[config.mk]
export PLATFORM = asap7
export DESIGN_NAME = mar_burst
export DESIGN_NICKNAME = d
export VERILOG_FILES = /design/src/rtl/mar_burst.sv
export SDC_FILE = /design/constraint.sdc
export NUM_CORES = 1
export LEC_CHECK = 0
export BUFFER_PORTS_ARGS = -buffer_cell BUFx4_ASAP7_75t_R
export CORE_ASPECT_RATIO = 0.7
export CORE_MARGIN = 1
export CORE_UTILIZATION = 30
export CORNER = BC
export CTS_CLUSTER_DIAMETER = 20
export DETAILED_ROUTE_END_ITERATION = 6
export SYNTH_ARGS = -nofsm -noshare
export SYNTH_HDL_FRONTEND = slang
export SYNTH_SLANG_ARGS = --single-unit
[constraint.sdc]
# times in ps, capacitances in fF
create_clock -name clk -period 480 [get_ports clk]
set_input_delay 24 -clock clk [delete_from_list [all_inputs] [get_ports clk]]
set_output_delay 24 -clock clk [all_outputs]
set_load 2 [all_outputs]
[src/rtl/mar_burst.sv]
// mar_burst: memory address register with strided, optionally windowed burst address generator
module mar_burst #(
  parameter int ADDR_W   = 13,
  parameter int LEN_W    = 4,
  parameter int STRIDE_W = 4
) (
  input  logic                clk,
  input  logic                rst,
  input  logic                mar_write_en,
  input  logic [ADDR_W-1:0]   mar_in,
  input  logic                mar_read_en,
  output logic [ADDR_W-1:0]   mar_out,
  output logic [ADDR_W-1:0]   mar_cur,
  input  logic                burst_start,
  input  logic [LEN_W-1:0]    burst_len,
  input  logic [STRIDE_W-1:0] stride,
  input  logic                wrap_en,
  input  logic [ADDR_W-1:0]   wrap_base,
  input  logic [ADDR_W-1:0]   wrap_limit,
  output logic [ADDR_W-1:0]   addr_out,
  output logic                addr_valid,
  input  logic                addr_ready,
  output logic                busy,
  output logic                done
);
  localparam logic [1:0] IDLE  = 2'd0;
  localparam logic [1:0] ISSUE = 2'd1;
  localparam logic [1:0] DONE  = 2'd2;

  logic [1:0]          state;
  logic [ADDR_W-1:0]   mar;
  logic [ADDR_W-1:0]   base_q;
  logic [ADDR_W-1:0]   limit_q;
  logic [LEN_W-1:0]    len_q;
  logic [LEN_W-1:0]    cnt;
  logic [STRIDE_W-1:0] stride_q;
  logic                wrap_q;
  logic [ADDR_W:0]     sum;
  logic [ADDR_W-1:0]   nxt;

  // Next beat address: one extra bit on the sum so a window limit near the top of the space still compares correctly
  always_comb begin
    sum = {1'b0, mar} + {{(ADDR_W + 1 - STRIDE_W){1'b0}}, stride_q};
    nxt = (wrap_q && sum > {1'b0, limit_q}) ? base_q : sum[ADDR_W-1:0];
  end

  // MAR, snapshot register and the IDLE/ISSUE/DONE sequencer
  always_ff @(posedge clk) begin
    if (!rst) begin
      state    <= IDLE;
      mar      <= '0;
      mar_out  <= '0;
      cnt      <= '0;
      len_q    <= '0;
      stride_q <= '0;
      wrap_q   <= 1'b0;
      base_q   <= '0;
      limit_q  <= '0;
    end else begin
      if (mar_read_en) mar_out <= mar;
      case (state)
        IDLE: begin
          if (mar_write_en) mar <= mar_in;
          if (burst_start) begin
            len_q    <= burst_len;
            stride_q <= stride;
            wrap_q   <= wrap_en;
            base_q   <= wrap_base;
            limit_q  <= wrap_limit;
            cnt      <= '0;
            state    <= ISSUE;
          end
        end
        ISSUE: if (addr_ready) begin
          mar <= nxt;
          cnt <= cnt + 1'b1;
          if (cnt == len_q) state <= DONE;
        end
        default: state <= IDLE;
      endcase
    end
  end

  assign mar_cur    = mar;
  assign addr_valid = state == ISSUE;
  assign addr_out   = addr_valid ? mar : '0;
  assign busy       = state != IDLE;
  assign done       = state == DONE;
endmodule

Word-level counts from Yosys, hierarchy flattened
Cells that the tools add are included.
Widths: inputs -> output; s select.
- register bits: 67
- latch bits: 0
- bits in writable memories: 0
- memory bits (read-only): 0
- input bits: 54
- output and inout bits: 42
- word-level logic and storage cells: 39
- memories: 0
- add/subtract/negate cells: 2
- multiply operators: 0
- div/mod/pow operators: 0
- $lt $le $gt $ge: 1
- equal/unequal tests: 7
- shift-type cells: 0
- mux-type cells: 12
- bitwise operators: 0
- reduce and logical (&&, ||, !) cells: 8
- operators with widths (kind ; count):
    $mux 13 ; 4
    $pmux 13 s2 ; 1
    $add 13x4->14 ; 1
    $gt 14x13->1 ; 1
    $reduce_and 3->1 ; 3
    $mux 4 ; 2
    $pmux 4 s2 ; 1
    $mux 2 ; 3
    $add 4x1->4 const B ; 1
    $eq 4x4->1 ; 1
    $ne 2x1->1 const B ; 2
    $ne 2x2->1 const B ; 2
    $pmux 2 s2 ; 1
    $reduce_bool 2->1 ; 2
    $eq 2x1->1 const B ; 1
    $eq 2x2->1 const B ; 1
    $logic_not 2->1 ; 1
    $reduce_and 2->1 ; 1
    $logic_and 1x1->1 ; 1

Logic depth before layout (Yosys ltp)
Gate-level depths: netlist (run 1).
- depth after elaboration: 6
- mapped depth: 16

Least setup slack after synthesis (run 1)
No wires, ideal clock.
- path kind: register -> register
- start point: register mar[1], in the netlist mar_cur[1]
- end point: register mar[2], in the netlist mar_cur[2]
- library setup time: 15.1 ps
- arrival: 375.8 ps
- path slack: 89.0 ps
- cell stages (with the launch flop): 14
- clock period less this slack: 391.0 ps
- path through: DFFHQNx1 -> INVx1 -> FAx1 -> OAI22x1 -> OAI21x1 -> OR4x1 -> BUFx6f -> XNOR2x1 -> OA21x2 -> OR4x2 -> AOI21x1 -> AND3x2 -> AO221x1 -> OA31x2
- word-level cells in the longest chain between the ends: 6
- RTL lines (element ; RTL line ; RTL):
    from (decl) ; 31 ; logic [ADDR_W-1:0] mar;
    from (signal assigned) ; 63 ; if (mar_write_en) mar <= mar_in;
    from (signal assigned) ; 75 ; mar <= nxt;
    $add 13x4->14 (*) ; 43 ; sum = {1'b0, mar} + {{(ADDR_W + 1 - STRIDE_W){1'b0}}, stride_q};
    $gt 14x13->1 ; 44 ; nxt = (wrap_q && sum > {1'b0, limit_q}) ? base_q : sum[ADDR_W-1:0];
    $logic_and 1x1->1 ; 44 ;
    $mux 13 (*) ; 44 ;
    $mux 13 (*) ; 74 ; ISSUE: if (addr_ready) begin
    $pmux 13 s2 (*) ; 61 ; case (state)
Every way passes the cells marked *; elsewhere a longest branch is shown, timed or not. The select of a mux whose other input is x is not followed.
A chain may end at the register's enable or synchronous reset.

Worst setup path after layout (run 1)
- start point: register mar[1], in the netlist mar_cur[1]
- end point: register mar[9], in the netlist mar_cur[9]
The elaborated chain is that of the path after synthesis.

==> flow_summary.toml, run 1 <==
[yosys]
ys_seq_area_frac = 0.3080
ys_types = 37
synth_top_area_frac = 0.3080
netlist_top_cells_area = "DFFHQNx1, OA211x2, NAND2x1"
synth.ff_latch_count = 67
ys_warn_count = 1
synth_fp_nets = 556
synth_area_leader_cell = "DFFHQNx1"
syn_area_per_cell_um2 = 0.1266
syn-instance-count = 501
synth.cell_area_um2 = 63.42

[floorplanning]
rows = 44
initial_core_util = 0.3080
io-pin-count = 96
core_um2 = 205.9
die_area_um2 = 274.5
die_y_um = 14.17
die_w_um = 19.38

[clock_tree]
clockRootBuffer = "BUFx4"
path_clk_slew_ps = 18
cts_made_buffers = 9
cts_max_level = 3
clock_latency_ps = 49
cts_setup_buffers = 0
clockBufferDepth = 2
cts_tree = "done"
clock_sinks = 67

[route]
wl_m4_um = 159
wl_m3_um = 706
vias = 5046
drt-pass1-iter-count = 4
viasPerCell = 7.240
drc_errors = 0
ant_nets = 0
wl_m2_um = 705
wirelength_um = 1607
drtIter0Drc = 136
wl_per_cell_um = 2.306

[critical_path]
cp-end-kind = "flop"
reg2reg_to = "mar_cur[9]"
cp-start-kind = "flop"
r2r_start = "mar_cur[1]"
crit_type = "flop to flop"
reg2reg_slack_ps = 57
cp.required_ps = 514
arrival_ps = 457
crit_fanout = 17
r2r_cells = 14

[global_routing]
grt_pass1_vias = 4790
grt_max_degree = 62
grt_usage = 0.07253
grt_overflow = 0
grt_pass1_wl_um = 2481

[min_path]
worstHoldStart = "wrap_limit[8]"
min_to = "limit_q[8]"
holdPathStages = 2
min_path_type = "input port to flop"

[layout]
final_util = 0.3776
syn_to_final_growth_pct = 22.60
layout.cells.non_filler = 697
nets = 660
fillers = 1004
n_antenna_cell = 0
drive_above_1_share = 0.4729

[placement]
dp_hpwl_um = 1235
preCtsSetupSlack_ps = 65.67
placed_cells = 645
io_buffers = 95
place_congestion = 0.5590

[sta]
setup_slack_ps = 57.35
hold_violations = 0
max_freq_mhz = 2366
period_needed_ps = 422.7
period_share = 0.8805
relSlewSlack = 0.5294
skew_ps = 3.748
tns_ps = 0
max_slew.worst_pin.slew_ps = 150.6
grt_setup_unrepaired = "no"
finalMaxSlewViolations = 0
setup_violations = 0

[power]
p_leak_nw = 50.65
ir_drop_v = 0.002458
powerDensity_nw_per_um2 = 9819

[run_status]
status = "finished, final reports clean"

[flow_run]
maxCapViolations = 0
cell usage in the layout, fill, tap and decap left out, drive strengths merged, types with 8 or more instances in the layout:
master and count:
BUF 151, DFFHQN 67, NAND2 59, OA211 57
INV 49, AND3 29, XNOR2 22, OAI21 18
AO21 16, NOR2 15, AND2 14, OA21 14
AND4 13, OR3 11, XOR2 10, OR4 9
AO221 8
what timing repair did:
item | in CTS | in global routing
resized for setup | 0 | 0
hold buffers | 26 | 11
endpoints found under the hold margin | 26 | 11
sequential cells by signal, summed over array words and instances (netlist names):
signal and flops:
base_q 13, limit_q 13, mar_cur 13, mar_out 13, cnt 4, len_q 4, stride_q 4, state 2
wrap_q 1
logic make-up (layout without fill, tap and decap cells):
family	after synthesis	in the layout	share of synthesized area
fa+ha+maj	7	7	0.01563
buf+inv	92	200	0.09080
compound gates	137	137	0.2559
simple gates	166	166	0.2485
flops	67	67	0.3080
xor+xnor	32	32	0.08115
per-layer routing:
metal / vias to the layer above / global-route usage / share of wire
M1: 1956 / - / -
M2: 2747 / 0.1812 / 0.44
M3: 293 / 0.1316 / 0.44
M4: 50 / 0.02783 / 0.099
M5: 0 / 0.01243 / 0.021
M6: 0 / 0 / 0
M7: - / 0 / 0
cell type report:
| cell class | instances | area [um^2] | area share |
|---|---|---|---|
| repair buffers | 138 | 12.98 | 0.1669 |
| inverters | 47 | 2.070 | 0.02663 |
| clock buffers | 13 | 2.260 | 0.02906 |
| well taps | 88 | 2.566 | 0.03300 |
| clock inverters | 2 | 0.2187 | 0.002813 |
| flip-flops and latches | 67 | 19.54 | 0.2513 |
| multi-input cells | 342 | 38.13 | 0.4903 |
stage by stage:
step	hold slack [ps]	cell area (um^2)	power (W)
floorplan	28.55	63.42	0.0004959
finish	2.049	77.76	0.0007635
global placement	47.83	72.58	0.0005442
CTS	0.08361	76.95	0.0007640
global route	0.03132	77.76	0.0007864
detailed placement	47.89	72.58	0.0005464
power by group:
part / leakage (nW) / internal (W) / switching (W)
Clock: 2.23 / 0.000131 / 0.0000864
Sequential: 10.8 / 0.000239 / 0.0000322
Combinational: 37.6 / 0.000146 / 0.000128
Total: 50.7 / 0.000517 / 0.000247
critical path, stage by stage, from the launching register on:
cell	delay [ps]
DFFHQNx1	47
INVx1	22
FAx1	34
OAI22x1	23
OAI21x1	12
BUFx3	22
OR4x1	43
XNOR2x2	25
AND4x1	29
NAND3x1	14
OA21x2	37
BUFx3	32
AND4x1	19
OR4x1	28
OAI22x1	11
synthesized netlist by cell type (all sizes together):
cell type  instances
XNOR2             22
AND5               1
OAI22              4
AND4              13
NAND2             59
OA211             57
AO221              8
OR2                5
OA221              1
NAND3              5
OAI21             18
OA31               3
OR4                9
XOR2              10
DFFHQN            67
AND3              29
BUF               45
OA21              14
AO32               7
NOR2              15
AOI21              7
INV               47
AOI211             1
NOR3               5
OR3               11
MAJ                6
FA                 1
AO21              16
AOI221             1
AND2              14
worst max-delay path by stage:
stage / from / end / slack, ps / depth (start not counted)
6_report: mar_cur[1] / mar_cur[9] / 57 / 14
5_1_grt: mar_cur[1] / mar_cur[9] / 44 / 14
4_1_cts: mar_cur[1] / mar_cur[9] / 61 / 14
3_5_place_dp: mar_cur[1] / mar_cur[9] / 66 / 14
3_3_place_gp: mar_cur[1] / mar_cur[9] / 73 / 14
2_1_floorplan: mar_cur[1] / mar_cur[2] / 89 / 13
Note: power is estimated with default switching activity, not from simulation.
==> run 2, diff against run 1 <==
GPL_TIMING_DRIVEN = 0   (was default)
==> run 2 against run 1 <==
Flip-flop and latch count unchanged. Wire length increased by 8.7%. Non-clock buffer count increased by 37. Fmax decreased by 2.7%. Cell count increased by 5.3%. Total power increased by 1.6%. Count of clock-buffer cells in the layout increased by 1. Setup slack got worse by 12 ps.
==> flow_summary.toml, run 2 (same netlist as run 1, synthesis figures left out) <==
[run_status]
status = "finished, final reports clean"

[critical_path]
r2r_cells = 14
cp.required_ps = 515
crit_type = "flop to flop"
cp-end-kind = "flop"
crit_fanout = 10
arrival_ps = 470
cp-start-kind = "flop"

[layout]
n_antenna_cell = 0
final_common_cell = "BUFx4"
drive_above_1_share = 0.5031
layout_common_cells = "BUFx4, BUFx2, DFFHQNx1, NAND2x1, OA211x2"
fillers = 1050
fin_area_um2 = 80.61
syn_to_final_growth_pct = 27.10
nets = 697

[clock_tree]
cts_resized = 0
clock_latency_ps = 48
clockBufferDepth = 2
clockRootBuffer = "BUFx4"
cts_tree = "done"
path_clk_slew_ps = 17
clock_sinks = 67
cts_max_level = 3
cts_made_buffers = 9

[sta]
skew_ps = 3.104
relSlewSlack = 0.7662
max_slew.worst_pin.slew_ps = 74.83
tns_ps = 0
setup_violations = 0
hold_violations = 0
grt_setup_unrepaired = "no"
period_needed_ps = 434.6
finalMaxSlewViolations = 0
max_freq_mhz = 2301
period_share = 0.9054

[power]
powerDensity_nw_per_um2 = 9625
p_clk_frac = 0.274
ir_drop_v = 0.001735
switching_power_w = 0.0002488
p_int_w = 0.0005271
seqPwrFrac = 0.331
p_leak_nw = 53.24
pwr-share-comb = 0.395
swShare = 0.3206

[floorplanning]
io-pin-count = 96
die_area_um2 = 274.5
die_y_um = 14.17
core_um2 = 205.9
rows = 44
initial_core_util = 0.3080
die_w_um = 19.38

[min_path]
min_path_type = "input port to flop"
holdPathStages = 2

[placement]
dp_hpwl_um = 1400
io_buffers = 94
place_congestion = 0.5825
dpl-instance-area_um2 = 75.58

[route]
vias = 5365
wl_m3_um = 737
drtIter0Drc = 121
viasPerCell = 7.309
drc_errors = 0
ant_nets = 0
wl_m4_um = 164
wl_m2_um = 804
wirelength_um = 1747
drt-pass1-iter-count = 4
wl_per_cell_um = 2.380

[global_routing]
grt_max_degree = 12
grt_pass1_wl_um = 2582
grt_pass1_vias = 4867
grt_usage = 0.07748
grt_overflow = 0

[flow_run]
maxCapViolations = 0
run 2: worst max-delay path: stages (launching register included):
cell      delay (ps)
DFFHQNx1          48
INVx1             26
FAx1              36
OAI22x1           24
OAI21x1           29
OR4x1             35
BUFx6f            17
XNOR2x1           21
OA21x2            21
OR4x2             39
AOI21x1           38
BUFx6f            28
NOR2x1            11
OR4x1             30
OAI22x1           12
run 2: worst paths after layout:
kind / startpoint / to / slack (ps)
max: mar_cur[1] / mar_cur[9] / 45
min: wrap_limit[4] / limit_q[4] / 2
max reg2reg: mar_cur[1] / mar_cur[9] / 45
min reg2reg: mar_out[4] / mar_out[4] / 52
run 2: through the flow:
| step | cells | setup slack (ps) | util | hold WS [ps] | power, W |
|---|---|---|---|---|---|
| floorplan | 501 | 89.01 | - | 28.55 | 0.0004959 |
| global placement | 683 | 56.32 | 0.3670 | 47.48 | 0.0005606 |
| detailed placement | 683 | 53.37 | 0.3670 | 47.48 | 0.0005631 |
| CTS | 708 | 50.87 | 0.3823 | 0.2003 | 0.0007728 |
| global route | 734 | 31.47 | 0.3915 | 0.1947 | 0.0007974 |
| finish | 734 | 45.43 | 0.3915 | 2.483 | 0.0007759 |
run 2: area by class of cell:
cell class	instances	area [um^2]	area share
buffer	45	3.689	0.04576
inverter	47	2.070	0.02568
sequential	67	19.54	0.2424
timing repair buffer	130	12.22	0.1516
multi-input combinational	342	38.13	0.4730
tap	88	2.566	0.03183
clock inverter	1	0.07290	0.0009043
clock buffer	14	2.333	0.02894
run 2: power by group through the flow:
stage	logic, W	clock network (W)	registers [W]
after floorplan	0.000235	0	0.000261
after global placement	0.000297	0	0.000264
after detailed placement	0.000299	0	0.000264
after CTS	0.000302	0.000214	0.000257
after global routing	0.000319	0.000220	0.000258
final	0.000307	0.000212	0.000257
run 2: repair_timing:
item / in CTS / in global routing
hold buffers: 10 / 26
endpoints found under the hold margin: 10 / 26
setup buffers: 0 / 0
run 2: layer usage:
layer,part of all wire,up-vias,global-route usage
M1,-,2029,-
M2,0.46,2941,0.2013
M3,0.42,340,0.1358
M4,0.094,55,0.02653
M5,0.023,0,0.01427
M6,0,0,0
M7,0,-,0
==> run 3, diff against run 2 <==
CORE_UTILIZATION = 61   (was 30)
PLACE_DENSITY = 0.88   (was default)
clock period = 560 ps   (was 480 ps; I/O delays follow)
==> run 3 against run 2 <==
First-iteration DRC count is 0.83% higher. Sequential power is 14% lower. Combinational power is 17% lower. Via count is 2.9% lower. Core utilization is 37 points higher. Non-clock buffer count is 35 lower.
==> flow_summary.toml, run 3 (same netlist as run 1, synthesis figures left out) <==
[min_path]
holdPathStages = 3
min_path_type = "input port to flop"
min_to = "mar_cur[9]"
worstHoldStart = "mar_in[9]"

[critical_path]
cp-end-kind = "flop"
crit_type = "flop to flop"
reg2reg_slack_ps = 130
cp-start-kind = "flop"
crit_fanout = 10
r2r_start = "mar_cur[1]"
cp.required_ps = 596
r2r_cells = 14
reg2reg_to = "mar_cur[9]"
arrival_ps = 466

[global_routing]
grt_overflow = 0
grt_usage = 0.1254
grt_pass1_vias = 4911
grt_pass1_wl_um = 2345
grt_max_degree = 12

[route]
drtIter0Drc = 122
wl_per_cell_um = 2.234
ant_nets = 0
wirelength_um = 1506
viasPerCell = 7.726
drc_errors = 0
vias = 5207
drt-pass1-iter-count = 6

[sta]
finalMaxSlewViolations = 0
period_needed_ps = 430.2
max_slew.worst_pin.slew_ps = 73.11
skew_ps = 2.831
tns_ps = 0
grt_setup_unrepaired = "no"
period_share = 0.7682
hold_violations = 0
relSlewSlack = 0.7715
setup_violations = 0
max_freq_mhz = 2324

[clock_tree]
cts_resized = 0
clockBufferDepth = 2
clock_latency_ps = 48
cts_tree = "done"
clockRootBuffer = "BUFx4"
cts_setup_buffers = 0
cts_max_level = 3
cts_made_buffers = 9
clock_sinks = 67
path_clk_slew_ps = 17

[layout]
syn_to_final_growth_pct = 21.82
fillers = 546
layout_common_cells = "BUFx4, DFFHQNx1, NAND2x1, OA211x2, INVx1"
final_common_cell = "BUFx4"
n_antenna_cell = 0
drive_above_1_share = 0.4755
layout.cells.non_filler = 674
nets = 662

[run_status]
status = "finished, final reports clean"

[floorplanning]
die_y_um = 10.53
die_area_um2 = 149.4
rows = 31
initial_core_util = 0.6237
core_um2 = 101.7
die_w_um = 14.19
io-pin-count = 96

[placement]
placed_cells = 657
place_congestion = 0.6159
dp_hpwl_um = 1201
io_buffers = 94

[flow_run]
maxCapViolations = 0

[power]
p_leak_nw = 51.62
powerDensity_nw_per_um2 = 8443
ir_drop_v = 0.002272
[run 3: worst max-delay path by stage]
stage | cells after the start | slack (ps) | endpoint | start
floorplan | 13 | 169 | mar_cur[2] | mar_cur[1]
global placement | 13 | 141 | mar_cur[2] | mar_cur[1]
detailed placement | 13 | 140 | mar_cur[2] | mar_cur[1]
CTS | 14 | 137 | mar_cur[9] | mar_cur[1]
global route | 14 | 120 | mar_cur[9] | mar_cur[1]
finish | 14 | 130 | mar_cur[9] | mar_cur[1]
[run 3: critical path, cell delays in order (launching register included)]
cell	delay, ps
DFFHQNx1	48
INVx1	25
FAx1	35
OAI22x1	24
OAI21x1	29
OR4x1	35
BUFx6f	17
XNOR2x1	20
OA21x2	20
OR4x2	38
AOI21x1	36
BUFx6f	27
NOR2x1	12
OR4x1	29
OAI22x1	12
[run 3: final cells by class]
class | instances | area [um^2] | share of cell area
inverter | 47 | 2.070 | 0.02680
timing repair buffer | 95 | 9.667 | 0.1251
buffer | 45 | 3.689 | 0.04774
clock inverter | 1 | 0.07290 | 0.0009436
clock buffer | 15 | 2.289 | 0.02963
sequential | 67 | 19.54 | 0.2529
tap | 62 | 1.808 | 0.02340
multi-input combinational | 342 | 38.13 | 0.4935
[run 3: timing repair]
action                                  4_1_cts  5_1_grt
endpoints found under the hold margin         0        1
hold buffers                                  0        1
endpoints found under the setup margin        0        0
[run 3: where the power goes]
group / switching, W / internal (W) / leakage (nW) / total, W
Sequential: 0.0000150 / 0.000205 / 10.8 / 0.000220
Combinational: 0.000126 / 0.000130 / 38.8 / 0.000256
Clock: 0.0000688 / 0.000107 / 2.05 / 0.000176
[run 3: metrics by stage]
| step | area [um^2] | setup slack [ps] | utilization | hold WS (ps) | total power [W] |
|---|---|---|---|---|---|
| after floorplan | 63.42 | 169.0 | - | 32.55 | 0.0004250 |
| after global placement | 74.82 | 141.2 | 0.7358 | 50.39 | 0.0004759 |
| after detailed placement | 74.82 | 139.7 | 0.7358 | 51.04 | 0.0004794 |
| after CTS | 77.19 | 136.7 | 0.7590 | 0.3708 | 0.0006501 |
| after global routing | 77.26 | 120.5 | 0.7597 | 0.3424 | 0.0006665 |
| final | 77.26 | 129.8 | 0.7597 | 0.4682 | 0.0006523 |
[run 3: routing by layer]
layer	routed length, um	global-route usage	up-vias
M3	692	0.2381	462
M4	249	0.04753	68
M6	0	0	0
M1	-	-	1961
M2	509	0.2926	2716
M5	55	0.03504	0
M7	0	0	-
